==> src/rtl/alu_mul_seq_if.sv <==
// Handshake and ALU-side signal bundle for the sequential shift-and-add multiplier.
// The slave modport is the multiplier itself; the master modport is everything
// around it: the controller issuing requests and the shared combinational adder.
interface alu_mul_seq_if #(
    parameter int WIDTH = 8
);
    // Controller request/response
    logic                   start;
    logic [WIDTH-1:0]       op_a;
    logic [WIDTH-1:0]       op_b;
    logic                   busy;
    logic                   done;
    logic [2*WIDTH-1:0]     product;

    // Shared ALU adder operands and result
    logic [WIDTH-1:0]       alu_a;
    logic [WIDTH-1:0]       alu_b;
    logic                   alu_cin;
    logic [WIDTH-1:0]       alu_sum;
    logic                   alu_cout;

    modport master (
        output start,
        output op_a,
        output op_b,
        input  busy,
        input  done,
        input  product,
        input  alu_a,
        input  alu_b,
        input  alu_cin,
        output alu_sum,
        output alu_cout
    );

    modport slave (
        input  start,
        input  op_a,
        input  op_b,
        output busy,
        output done,
        output product,
        output alu_a,
        output alu_b,
        output alu_cin,
        input  alu_sum,
        input  alu_cout
    );
endinterface

==> src/rtl/alu_mul_seq.sv <==
// Sequential unsigned WIDTH x WIDTH shift-and-add multiplier. It borrows the
// datapath's existing combinational adder: each RUN cycle it presents the upper
// half of the accumulator and either the multiplicand or zero, then captures the
// 9-bit sum (carry included) shifted right by one together with the lower half.
// WIDTH iterations yield a 2*WIDTH product. Only WIDTH = 8 is verified.
module alu_mul_seq #(
    parameter int WIDTH = 8
) (
    input  logic            clk,
    input  logic            rst_n,
    alu_mul_seq_if.slave    bus
);
    localparam int CW = (WIDTH > 1) ? $clog2(WIDTH) : 1;
    localparam logic [CW-1:0] CNT_LAST = CW'(WIDTH - 1);
    localparam logic [CW-1:0] CNT_ONE  = CW'(1);

    typedef enum logic [1:0] {
        S_IDLE = 2'd0,
        S_RUN  = 2'd1,
        S_DONE = 2'd2
    } state_t;

    state_t                 state_q;
    logic [WIDTH-1:0]       m_q;
    logic [WIDTH-1:0]       acc_hi_q;
    logic [WIDTH-1:0]       acc_lo_q;
    logic [CW-1:0]          cnt_q;
    logic                   busy_q;
    logic                   done_q;
    logic [2*WIDTH-1:0]     product_q;

    logic [2*WIDTH-1:0]     acc_d;
    logic [WIDTH-1:0]       alu_a_d;
    logic [WIDTH-1:0]       alu_b_d;

    // Next accumulator: {cout, sum, acc_lo} shifted right by one, low 2*WIDTH bits.
    // The multiplier bit just consumed (acc_lo[0]) falls off the bottom.
    always_comb begin
        acc_d = {bus.alu_cout, bus.alu_sum, acc_lo_q[WIDTH-1:1]};
    end

    // Adder operands: only meaningful while iterating, parked at zero otherwise.
    always_comb begin
        alu_a_d = '0;
        alu_b_d = '0;
        if (state_q == S_RUN) begin
            alu_a_d = acc_hi_q;
            alu_b_d = acc_lo_q[0] ? m_q : '0;
        end
    end

    assign bus.alu_a   = alu_a_d;
    assign bus.alu_b   = alu_b_d;
    assign bus.alu_cin = 1'b0;
    assign bus.busy    = busy_q;
    assign bus.done    = done_q;
    assign bus.product = product_q;

    // Control FSM and datapath registers; busy/done are registered with the state.
    always_ff @(posedge clk or negedge rst_n) begin
        if (!rst_n) begin
            state_q   <= S_IDLE;
            m_q       <= '0;
            acc_hi_q  <= '0;
            acc_lo_q  <= '0;
            cnt_q     <= '0;
            busy_q    <= 1'b0;
            done_q    <= 1'b0;
            product_q <= '0;
        end else begin
            case (state_q)
                // DONE accepts a new request exactly like IDLE, giving
                // back-to-back operation when start is held.
                S_IDLE, S_DONE: begin
                    done_q <= 1'b0;
                    if (bus.start) begin
                        m_q      <= bus.op_a;
                        acc_hi_q <= '0;
                        acc_lo_q <= bus.op_b;
                        cnt_q    <= '0;
                        busy_q   <= 1'b1;
                        state_q  <= S_RUN;
                    end else begin
                        busy_q   <= 1'b0;
                        state_q  <= S_IDLE;
                    end
                end

                // One add-and-shift per cycle; start is ignored here.
                S_RUN: begin
                    acc_hi_q <= acc_d[2*WIDTH-1:WIDTH];
                    acc_lo_q <= acc_d[WIDTH-1:0];
                    cnt_q    <= cnt_q + CNT_ONE;
                    if (cnt_q == CNT_LAST) begin
                        product_q <= acc_d;
                        busy_q    <= 1'b0;
                        done_q    <= 1'b1;
                        state_q   <= S_DONE;
                    end
                end

                default: begin
                    busy_q  <= 1'b0;
                    done_q  <= 1'b0;
                    state_q <= S_IDLE;
                end
            endcase
        end
    end
endmodule

==> src/flat_wrapper.sv <==
// flat-port wrapper written by rule: the top's interface ports become plain ports
module alu_mul_seq_flat 
#(
    parameter int WIDTH = 8
)
  (clk, rst_n, bus_start, bus_op_a, bus_op_b, bus_busy, bus_done, bus_product, bus_alu_a, bus_alu_b, bus_alu_cin, bus_alu_sum, bus_alu_cout);
  alu_mul_seq_if #(.WIDTH(WIDTH)) bus_i ();
  input  logic clk;
  input  logic rst_n;
  input wire logic [$bits(bus_i.start)-1:0] bus_start;
  input wire logic [$bits(bus_i.op_a)-1:0] bus_op_a;
  input wire logic [$bits(bus_i.op_b)-1:0] bus_op_b;
  output wire logic [$bits(bus_i.busy)-1:0] bus_busy;
  output wire logic [$bits(bus_i.done)-1:0] bus_done;
  output wire logic [$bits(bus_i.product)-1:0] bus_product;
  output wire logic [$bits(bus_i.alu_a)-1:0] bus_alu_a;
  output wire logic [$bits(bus_i.alu_b)-1:0] bus_alu_b;
  output wire logic [$bits(bus_i.alu_cin)-1:0] bus_alu_cin;
  input wire logic [$bits(bus_i.alu_sum)-1:0] bus_alu_sum;
  input wire logic [$bits(bus_i.alu_cout)-1:0] bus_alu_cout;
  assign bus_i.start = bus_start;
  assign bus_i.op_a = bus_op_a;
  assign bus_i.op_b = bus_op_b;
  assign bus_busy = bus_i.busy;
  assign bus_done = bus_i.done;
  assign bus_product = bus_i.product;
  assign bus_alu_a = bus_i.alu_a;
  assign bus_alu_b = bus_i.alu_b;
  assign bus_alu_cin = bus_i.alu_cin;
  assign bus_i.alu_sum = bus_alu_sum;
  assign bus_i.alu_cout = bus_alu_cout;
  alu_mul_seq #(.WIDTH(WIDTH)) u_core (.clk(clk), .rst_n(rst_n), .bus(bus_i));
endmodule
==> config.mk <==
export PLATFORM = ihp-sg13g2
export DESIGN_NAME = alu_mul_seq_flat
export DESIGN_NICKNAME = d
export VERILOG_FILES = /design/src/rtl/alu_mul_seq_if.sv /design/src/rtl/alu_mul_seq.sv /design/src/flat_wrapper.sv
export SDC_FILE = /design/constraint.sdc
export NUM_CORES = 1
export LEC_CHECK = 0
export BUFFER_PORTS_ARGS = -buffer_cell sg13g2_buf_2
export CORE_MARGIN = 25
export CORE_UTILIZATION = 40
export CTS_CLUSTER_DIAMETER = 150
export CTS_CLUSTER_SIZE = 5
export DETAILED_ROUTE_END_ITERATION = 8
export PLACE_DENSITY = 0.66
export SLEW_MARGIN = 0
export SYNTH_ARGS = -nofsm -noshare
export SYNTH_HDL_FRONTEND = slang
export SYNTH_SLANG_ARGS = --single-unit
export TNS_END_PERCENT = 5
==> constraint.sdc <==
create_clock -name clk -period 0.9 [get_ports clk]
set_input_delay 0.045 -clock clk [delete_from_list [all_inputs] [get_ports clk]]
set_output_delay 0.045 -clock clk [all_outputs]
set_load 0.03 [all_outputs]
==> implementation parameters, run 1 <==
Parameter                              Value

Critical path
  Crit-path cells    nor2b_2 > and2_2 > and2_1 > buf_8
  Maximum fanout encountered on the critical timing path    8
  Peak per-stage delay on the critical path    0.19 ns
  Arrival time worst endpoint    roughly 0.89 ns
  CP Class    register to output port
  CP Data Required Time    ~0.85 ns
  CP Capture Type    output port
  Setup slack on the worst flop-to-flop path    approximately 0.01 ns
  Cell with the largest stage delay on the worst path    sg13g2_dfrbpq_2
  FF-to-FF path depth    5
  Reg-to-reg critical path startpoint    u_core.state_q[0]
  Reg2reg end    u_core.bus.product[1]
  Sort of element at the start of the critical path    register

Timing
  Worst slew margin relative to its limit    90.7%
  RSZ-0062 raised after global routing    true
  Minimum setup slack in the final design    -0.0392 ns
  Final count of hold timing violations    0
  Pins Over Slew Limit    0
  Fraction of the cycle the final worst path needs    104%
  Post-route clock skew    roughly 0.0055 ns
  Min Tclk post-route    0.939 ns
  Peak Freq    around 1100 MHz
  Worst-margin pin slew    about 0.23 ns
  Setup-violating endpoint count in the final report    15
  Number of max-fanout violations in the final report    0

Layout
  Antenna diode count    0
  Area of combinational cells with multiple inputs    roughly 1200 um2
  Non-filler instance count after layout    about 260
  Sequential standard cell area    between 2000 and 2500 um2
  Number of inserted filler cells in the final layout    440
  Synth-to-layout area growth    40.1%
  Ratio of cells with drive above 1 in the final layout    between 30% and 40%
  Total number of nets in the final design    ~290
  Post-route cell area    roughly 5000 um2

Drt
  Wire length on Metal2    roughly 3.4 mm
  Average wire per standard cell    about 26 um
  Amount of wire on Metal4 after detailed routing    ~30 um
  DRC errors left    0
  Residual antenna-violating net count after detailed routing    0
  DR vias    approximately 1300
  Routed wire length    around 6.8 mm
  Detailed Route Iter0 Violations    52
  Post-DR vias/cell    just over 5
  WL Metal3    3.31 mm
  Detailed Routing Iterations Pass 1    4
  Highest metal layer with signal wires    Metal4

Worst hold path
  Hold Path Class    primary input to register
  Hold Path End    u_core.bus.product[7]
  Start point of the worst hold path    bus_alu_sum[0]
  Cell depth of the worst hold path    2

Job
  Max Cap Viol    0

Pwr
  Switching share of power    between 20% and 30%
  Portion of total power attributed to the clock network    approximately a tenth
  Relative contribution of combinational cells to total power    42.5%
  Power Internal    6.60 mW
  Total net switching power    roughly 2.5 mW
  Sequential share of power    48.1%
  LEAKAGE    ~260 nW
  Pwr per Cell Area    about 1800 nW/um2
  Maximum vdd drop    roughly 13000 uV

Synthesis
  Synthesized instance count    between 150 and 200
  Register area share after synthesis    just over 60%
  Synth warnings    1
  Most used standard cell by instance count after synthesis    sg13g2_dfrbpq_1
  Cells taking the most area after synthesis    sg13g2_dfrbpq_1, sg13g2_mux2_1, sg13g2_and2_1
  Flip-flop and latch count after synthesis    between 40 and 50
  Area share of the leading cell type in the synthesized netlist    approximately three fifths
  Netlist Area Pre-Place    approximately 3600 um2
  Most used standard cells in the synthesized netlist    sg13g2_dfrbpq_1, sg13g2_mux2_1, sg13g2_and2_1, sg13g2_nand2_1, sg13g2_o21ai_1
  Syn avg cell area    ~23 um2
  Area leader, netlist    sg13g2_dfrbpq_1
  Post-synthesis net count    around 180
  Post-synth cell types    19
  Primary FF master, synth    sg13g2_dfrbpq_1

Run status
  Status    finished with violations
  Failing checks    negative setup slack

Floorplanning
  Area of the placeable core    roughly 8500 um2
  DIE WIDTH    about 140 um
  Row count    24
  Die boundary height    about 140 um
  Starting utilization of the core area    a little over two fifths
  Top Ports    63
  Die area    between 20000 and 25000 um2
  Well tap count    0

Clock tree
  Master cell of the clock root buffer    sg13g2_buf_4
  # H-tree levels    3
  Clock buffers created by TritonCTS    9
  Worst skew pair latency    between 0.2 and 0.25 ns
  Clock transition at the registers of the reported paths    around 0.050 ns
  Number of buffers on the longest clock path    2
  Clock tree from TritonCTS    done
  CTS Sinks    45

Global routing
  Maximum number of pins on one net before global-route repair    9
  Antenna violations before repair    0
  First-pass GRT wire length    10.4 mm
  Overflow left after global routing    0
  Gr usage total    between 4 and 5%
  Number of global-route vias before repair    approximately 1600

Placement
  Placed wire-length estimate after detailed placement    around 5.2 mm
  Routability-driven placement congestion ratio    roughly 0.5
  Number of buffers added on ports    ~60
  Placement Cell Area    between 4000 and 5000 um2
  Number of placed instances, taps included    226
==> worst max path at each step <==
| stage | start | end | slack (ns) | depth (start not counted) |
|---|---|---|---|---|
| after floorplan | u_core.state_q[0] | u_core.bus.product[10] | 0.007 | 5 |
| final | u_core.state_q[0] | bus_alu_b[4] | -0.04 | 4 |
| after CTS | u_core.state_q[0] | bus_alu_b[6] | -0.05 | 4 |
| after global routing | u_core.state_q[0] | bus_alu_b[4] | -0.12 | 4 |
| after global placement | u_core.state_q[0] | u_core.m_q[7] | 0.03 | 4 |
| after detailed placement | u_core.cnt_q[2] | u_core.bus.product[1] | 0.01 | 4 |
==> metrics by stage <==
step                power, mW  worst slack, ns  hold slack, ns  utilization [%]  TNS (ns)
global placement         7.44           0.0256           0.215             49.6         0
detailed placement       7.46           0.0129           0.216             49.6         0
floorplan                6.44          0.00740           0.141                -         0
global route             9.58           -0.116         0.00297             58.8     -2.27
CTS                      9.08          -0.0543         0.00165             57.1    -0.697
finish                   9.09          -0.0392          0.0169             58.8    -0.354
==> state kept, by name, summed over array words and instances (netlist names) <==
| register | count |
|---|---|
| u_core.bus.product | 16 |
| u_core.acc_hi_q | 8 |
| u_core.acc_lo_q | 8 |
| u_core.m_q | 8 |
| u_core.cnt_q | 3 |
| u_core.bus.done | 1 |
| u_core.state_q | 1 |
==> cells in the final DEF (no fill, tap or decap), types with 7 or more instances in the layout <==
master,n
sg13g2_and2_1,8
sg13g2_nand2_1,10
sg13g2_buf_2,50
sg13g2_nor2_2,7
sg13g2_mux2_1,42
sg13g2_o21ai_1,10
sg13g2_dlygate4sd3_1,14
sg13g2_dfrbpq_1,43
sg13g2_buf_8,20
sg13g2_buf_1,17
sg13g2_inv_1,12
sg13g2_buf_4,13
==> what timing repair did <==
item,in CTS,in global routing
hold buffers,8,6
setup buffers,5,1
setup endpoints to repair,20,57
pin swaps,9,6
endpoints found under the hold margin,8,6
gates resized for setup,45,8
==> cell families after synthesis <==
family,Yosys count,synth area share (%)
other cells,1,0.204
buf+inv,18,5.09
simple gates,35,8.24
flops,45,61.8
compound gates,12,3.26
mux,42,21.4
==> layout make-up <==
| type | instances | share of cell area (%) |
|---|---|---|
| inverter | 9 | 0.981 |
| tie | 1 | 0.145 |
| timing repair buffer | 102 | 27.1 |
| sequential | 45 | 44.2 |
| clock inverter | 3 | 0.327 |
| multi-input combinational | 89 | 24.1 |
| clock buffer | 13 | 3.20 |
==> metal layers <==
layer | track usage [%] | up-vias
Metal1 | - | 756
Metal2 | 10.1 | 562
Metal3 | 8.08 | 8
Metal4 | 0 | 0
Metal5 | 0 | -
==> worst max-delay path: cells and delay by family, from the launching register on <==
| family | cells | cell delay, ns |
|---|---|---|
| buf+inv | 1 | 0.09 |
| simple gates | 3 | 0.39 |
| flops | 1 | 0.19 |
==> power groups by stage <==
stage	registers, mW	clock network (mW)	logic (mW)
after CTS	4.39	0.885	3.81
final	4.37	0.858	3.87
after global routing	4.47	0.978	4.13
after detailed placement	4.41	0	3.04
after floorplan	4.70	0	1.74
after global placement	4.40	0	3.03
No activity file was read; power rests on OpenSTA's default activity.
==> run 2, diff against run 1 <==
MAX_ROUTING_LAYER = Metal4   (was not set)
PLACE_DENSITY = 0.69   (was 0.66)
==> implementation parameters, run 2 (synthesis results as in run 1) <==
Parameter                              Value

Pwr
  Sequential share of power    between 50% and 60%
  Maximum vdd drop    roughly 12000 uV
  Portion of total power attributed to the clock network    roughly a tenth
  Relative contribution of combinational cells to total power    39.9%
  Pwr per Cell Area    ~1800 nW/um2
  Power Internal    6.32 mW
  Switching share of power    approximately 28%
  LEAKAGE    ~270 nW
  Total net switching power    around 2.4 mW
  Final total power    8.73 mW

Timing
  Sum of negative setup slack    -1.23 ns
  Setup-violating endpoint count in the final report    30
  RSZ-0062 raised after global routing    true
  Pins Over Slew Limit    0
  Peak Freq    between 1000 and 1500 MHz
  Min Tclk post-route    between 0.9 and 1 ns
  Post-route clock skew    0.00581 ns
  Fraction of the cycle the final worst path needs    109%
  Worst-margin pin slew    around 0.24 ns
  Number of max-fanout violations in the final report    0
  Minimum setup slack in the final design    -0.0777 ns
  Final count of hold timing violations    0
  Worst slew margin relative to its limit    approximately 90%

Clock tree
  Master cell of the clock root buffer    sg13g2_buf_4
  Clock tree from TritonCTS    done
  # H-tree levels    3
  Worst skew pair latency    around 0.23 ns
  Clock transition at the registers of the reported paths    0.05 ns
  Number of buffers on the longest clock path    2
  Clock buffers created by TritonCTS    9
  CTS Sinks    between 40 and 50

Critical path
  CP Data Required Time    ~0.85 ns
  FF-to-FF path depth    5
  Setup slack on the worst flop-to-flop path    -0.04 ns
  Capturing instance or port of the critical path    bus_alu_b[0]
  Maximum fanout encountered on the critical timing path    8
  Arrival time worst endpoint    between 0.9 and 1 ns
  Sort of element at the start of the critical path    register
  CP Class    register to output port
  First element of the critical path    u_core.state_q[0]
  Reg-to-reg critical path startpoint    u_core.state_q[0]
  Reg2reg end    u_core.bus.product[8]
  CP Capture Type    output port

Floorplanning
  Die boundary height    approximately 140 um
  Row count    24
  Starting utilization of the core area    a little over two fifths
  Well tap count    0
  DIE WIDTH    roughly 140 um
  Top Ports    63
  Die area    between 20000 and 25000 um2
  Area of the placeable core    between 8000 and 9000 um2

Drt
  Routed wire length    about 7 mm
  Residual antenna-violating net count after detailed routing    0
  Detailed Route Iter0 Violations    37
  Detailed Routing Iterations Pass 1    4
  DR vias    approximately 1300
  Average wire per standard cell    between 20 and 30 um
  DRC errors left    0
  Post-DR vias/cell    approximately 5.2

Layout
  Most frequent cells in the layout    sg13g2_buf_2, sg13g2_dfrbpq_1, sg13g2_mux2_1
  End-of-flow core utilization    a little under three fifths
  Number of inserted filler cells in the final layout    443
  Total number of nets in the final design    between 200 and 300
  Ratio of cells with drive above 1 in the final layout    35.9%
  Most common cell after layout, fill and taps aside    sg13g2_buf_2
  Synth-to-layout area growth    36.1%
  Flip-flop count of the largest register after layout    16
  Antenna diode count    0

Global routing
  Metal4 Track Usage GR    less than 1%
  Overflow left after global routing    0
  Antenna violations before repair    0
  Gr usage total    ~6.3%
  Number of global-route vias before repair    roughly 1500
  Metal3 routing resource usage after global routing    under 10%
  Maximum number of pins on one net before global-route repair    9
  Metal2 global-route usage    roughly a tenth
  First-pass GRT wire length    about 10 mm
  GRT busiest layer    Metal2

Run status
  Failing checks    negative setup slack
  Status    finished with violations

Job
  Max Cap Viol    0

Placement
  Placed wire-length estimate after detailed placement    between 5 and 6 mm
  Number of buffers added on ports    61
  Setup Slack @ Placement    about 0.016 ns
  Routability-driven placement congestion ratio    roughly 0.66

Worst hold path
  Hold Path Class    primary input to register
-- run 2: cell count changes in the layout (fill, tap and decap cells not counted), sizes merged --
cell / change
dlygate4sd3: +2
buf: -5
-- run 2: worst min-delay path by stage --
| stage | start | cells past startpoint | slack [ns] | endpoint |
|---|---|---|---|---|
| 3_5_place_dp | bus_alu_sum[3] | 3 | 0.21 | u_core.acc_hi_q[2] |
| 4_1_cts | bus_op_a[7] | 2 | 0.003 | u_core.m_q[7] |
| 5_1_grt | bus_op_a[4] | 2 | 0.003 | u_core.m_q[4] |
| 2_1_floorplan | rst_n | 0 | 0.14 | u_core.acc_hi_q[0] |
| 6_report | bus_op_a[4] | 2 | 0.03 | u_core.m_q[4] |
| 3_3_place_gp | bus_alu_sum[3] | 3 | 0.21 | u_core.acc_hi_q[2] |
-- run 2: area by class of cell --
class | instances | area, um2 | share of cell area (%)
Sequential cell | 45 | 2210 | 45.5
Timing Repair Buffer | 99 | 1230 | 25.4
Multi-Input combinational cell | 89 | 1180 | 24.3
Clock buffer | 13 | 160 | 3.29
Inverter | 9 | 49.0 | 1.01
Clock inverter | 3 | 16.3 | 0.337
Tie cell | 1 | 7.26 | 0.150
-- run 2: power by group through the flow --
stage          combinational (mW)  clock (mW)  sequential [mW]
6_report                     3.48       0.859             4.39
5_1_grt                      3.73       0.978             4.48
4_1_cts                      3.46       0.888             4.40
3_5_place_dp                 3.06           0             4.42
3_3_place_gp                 3.04           0             4.41
2_1_floorplan                1.74           0             4.70
-- run 2: stage by stage --
stage          area (um2)  cells  hold slack, ns
4_1_cts              4740    253         0.00277
5_1_grt              4850    259         0.00261
6_report             4850    259          0.0255
3_5_place_dp         4210    225           0.214
2_1_floorplan        3570    153           0.141
3_3_place_gp         4210    225           0.214
-- run 2: timing repair --
action | in CTS | in global routing
gates resized for setup | 27 | 6
pin swaps | 9 | 6
hold endpoints to repair | 11 | 6
cloned | 0 | 0
endpoints found under the setup margin | 22 | 41
hold buffers | 11 | 5
setup buffers | 1 | 1
-- run 2: routing by layer --
metal | routed length, um | vias to the layer above
Metal1 | - | 753
Metal2 | 3720 | 588
Metal3 | 3210 | 8
Metal4 | 74 | 0
Metal5 | 0 | -
-- run 2: critical path, cell delays in order, from the launching register on --
cell and delay [ns]:
sg13g2_dfrbpq_2 0.20, sg13g2_nor2b_2 0.12, sg13g2_and2_2 0.17, sg13g2_and2_2 0.13, sg13g2_buf_8 0.08
==> run 3, diff against run 2 <==
ABC_AREA = 1   (was not set)
==> implementation parameters, run 3 <==
Parameter                              Value

Run status
  Status    finished with violations
  Failing checks    negative setup slack

Drt
  Detailed Routing Iterations Pass 1    4
  Residual antenna-violating net count after detailed routing    0
  Routed wire length    about 8.4 mm
  DRC errors left    0
  Average wire per standard cell    roughly 24 um
  Post-DR vias/cell    roughly 5.3
  DR vias    around 1900
  Detailed Route Iter0 Violations    a little over 100

Critical path
  CP Capture Type    output port
  Sort of element at the start of the critical path    register
  CP Class    register to output port
  Arrival time worst endpoint    about 0.98 ns
  Setup slack on the worst flop-to-flop path    -0.05 ns
  Maximum fanout encountered on the critical timing path    8
  CP Data Required Time    about 0.85 ns
  FF-to-FF path depth    9
  Reg2reg end    u_core.cnt_q[1]
  Reg-to-reg critical path startpoint    u_core.state_q[0]

Clock tree
  Number of buffers on the longest clock path    2
  # H-tree levels    3
  CTS Sinks    45
  Worst skew pair latency    0.23 ns
  Master cell of the clock root buffer    sg13g2_buf_4
  Clock tree from TritonCTS    done
  Clock buffers created by TritonCTS    9
  Clock transition at the registers of the reported paths    ~0.050 ns

Layout
  Most common cell after layout, fill and taps aside    sg13g2_nand2_1
  Ratio of cells with drive above 1 in the final layout    a little under a third
  Total number of nets in the final design    between 300 and 400
  Most frequent cells in the layout    sg13g2_nand2_1, sg13g2_buf_2, sg13g2_dfrbpq_1
  Post-route cell area    slightly above 5000 um2
  Synth-to-layout area growth    36.3%
  Non-filler instance count after layout    356
  End-of-flow core utilization    between 50% and 60%
  Flip-flop count of the largest register after layout    16
  Antenna diode count    0

Synthesis
  Register area share after synthesis    about three fifths
  Post-synth cell types    16
  Area leader, netlist    sg13g2_dfrbpq_1
  Flip-flop and latch count after synthesis    between 40 and 50
  Cells taking the most area after synthesis    sg13g2_dfrbpq_1, sg13g2_nand2_1, sg13g2_nand3_1
  Primary FF master, synth    sg13g2_dfrbpq_1
  Syn avg cell area    around 16 um2
  Netlist Area Pre-Place    around 3700 um2
  Synthesized instance count    234
  Synth warnings    1
  Area share of the leading cell type in the synthesized netlist    ~60%
  Most used standard cell by instance count after synthesis    sg13g2_nand2_1
  Most used standard cells in the synthesized netlist    sg13g2_nand2_1, sg13g2_dfrbpq_1, sg13g2_nand3_1
  Post-synthesis net count    approximately 260

Timing
  Fraction of the cycle the final worst path needs    114%
  Pins Over Slew Limit    0
  Post-route clock skew    roughly 0.0053 ns
  Worst-margin pin slew    0.215 ns
  Setup-violating endpoint count in the final report    41
  Min Tclk post-route    between 1 and 1.5 ns
  Sum of negative setup slack    -2.53 ns
  Minimum setup slack in the final design    -0.123 ns
  Worst Hold Slack    between 0.05 and 0.06 ns
  Peak Freq    slightly below 1000 MHz
  Worst slew margin relative to its limit    91.4%
  Number of max-fanout violations in the final report    0
  RSZ-0062 raised after global routing    true
  Final count of hold timing violations    0

Floorplanning
  DIE WIDTH    ~150 um
  Row count    25
  Well tap count    0
  Area of the placeable core    between 9000 and 10000 um2
  Die boundary height    roughly 150 um
  Die area    ~21000 um2
  Top Ports    between 60 and 70
  Starting utilization of the core area    between 40% and 50%

Worst hold path
  Cell depth of the worst hold path    5
  Hold Path End    u_core.acc_lo_q[0]
  Hold Path Class    primary input to register
  Start point of the worst hold path    bus_op_b[0]

Global routing
  Gr usage total    roughly 7.4%
  Number of global-route vias before repair    just under 2000
  Maximum number of pins on one net before global-route repair    9
  Antenna violations before repair    0
  First-pass GRT wire length    about 13 mm
  Overflow left after global routing    0

Placement
  Setup Slack @ Placement    -0.00128 ns
  Number of placed instances, taps included    between 300 and 400
  Routability-driven placement congestion ratio    roughly 0.60
  Number of buffers added on ports    61
  Placement Cell Area    4450 um2
  Placed wire-length estimate after detailed placement    roughly 6.3 mm

Pwr
  Final total power    between 8 and 9 mW
  LEAKAGE    282 nW
  Pwr per Cell Area    1700 nW/um2
  Maximum vdd drop    roughly 11000 uV

Job
  Max Cap Viol    0
==> run 3: cell types whose count changed after synthesis, sizes merged, moves of 3 or more <==
| cell | before | now |
|---|---|---|
| nand2 | 11 | 96 |
| mux2 | 42 | 4 |
| nand3 | 0 | 24 |
| nor2 | 8 | 19 |
| and2 | 10 | 0 |
| inv | 9 | 17 |
| o21ai | 10 | 14 |
| nor2b | 1 | 4 |
==> run 3: area by class of cell <==
cell class	count	area, um2
clock buffer	13	160
clock inverter	3	16.3
fill	506	3990
inverter	17	99.8
multi-input combinational	162	1330
sequential	45	2210
tie	1	7.26
timing repair buffer	115	1250
==> run 3: cells by family (layout without fill, tap and decap cells) <==
family / count (synthesis) / after routing / synth area share, %
other: 1 / 1 / 0.195
and+or+nand+nor: 143 / 143 / 30.0
AOI/OAI and AO/OA: 15 / 15 / 3.65
buffers and inverters: 26 / 148 / 5.06
DFF: 45 / 45 / 59.2
muxes: 4 / 4 / 1.95
==> run 3: metal layers <==
metal / routed length (um) / up-vias / global-route usage, % / share of wire, %
Metal3: 3210 / 42 / 7.68 / 38
Metal2: 4980 / 821 / 14.4 / 59
Metal4: 217 / 0 / 0 / 2.6
Metal5: 0 / - / - / 0
Metal1: - / 1006 / - / -
==> run 3: critical path, cell delays in order (launching register included) <==
cell	delay, ns
sg13g2_dfrbpq_2	0.21
sg13g2_inv_4	0.03
sg13g2_nor2_2	0.06
sg13g2_buf_2	0.10
sg13g2_nand2_2	0.13
sg13g2_nor2b_1	0.08
sg13g2_buf_2	0.13
==> run 3: power breakdown <==
group	total, mW	internal, mW	switching (mW)
Clock	0.873	0.427	0.446
Sequential	4.33	4.04	0.296
Combinational	3.42	1.42	2.00
==> run 3: worst max path at each step <==
| stage | from | to | cells after the start |
|---|---|---|---|
| global placement | u_core.cnt_q[0] | u_core.bus.product[12] | 6 |
| global route | u_core.state_q[0] | bus_alu_b[4] | 6 |
| finish | u_core.state_q[0] | bus_alu_b[0] | 6 |
| detailed placement | u_core.cnt_q[0] | u_core.bus.product[13] | 6 |
| CTS | u_core.state_q[0] | bus_alu_a[5] | 5 |
| floorplan | u_core.state_q[0] | u_core.bus.product[4] | 6 |
==> run 3: timing repair <==
item / CTS / global route
resized for setup: 13 / 16
hold buffers: 14 / 3
setup buffers: 8 / 0
hold endpoints to repair: 22 / 3
pin swaps: 3 / 0
endpoints found under the setup margin: 23 / 52
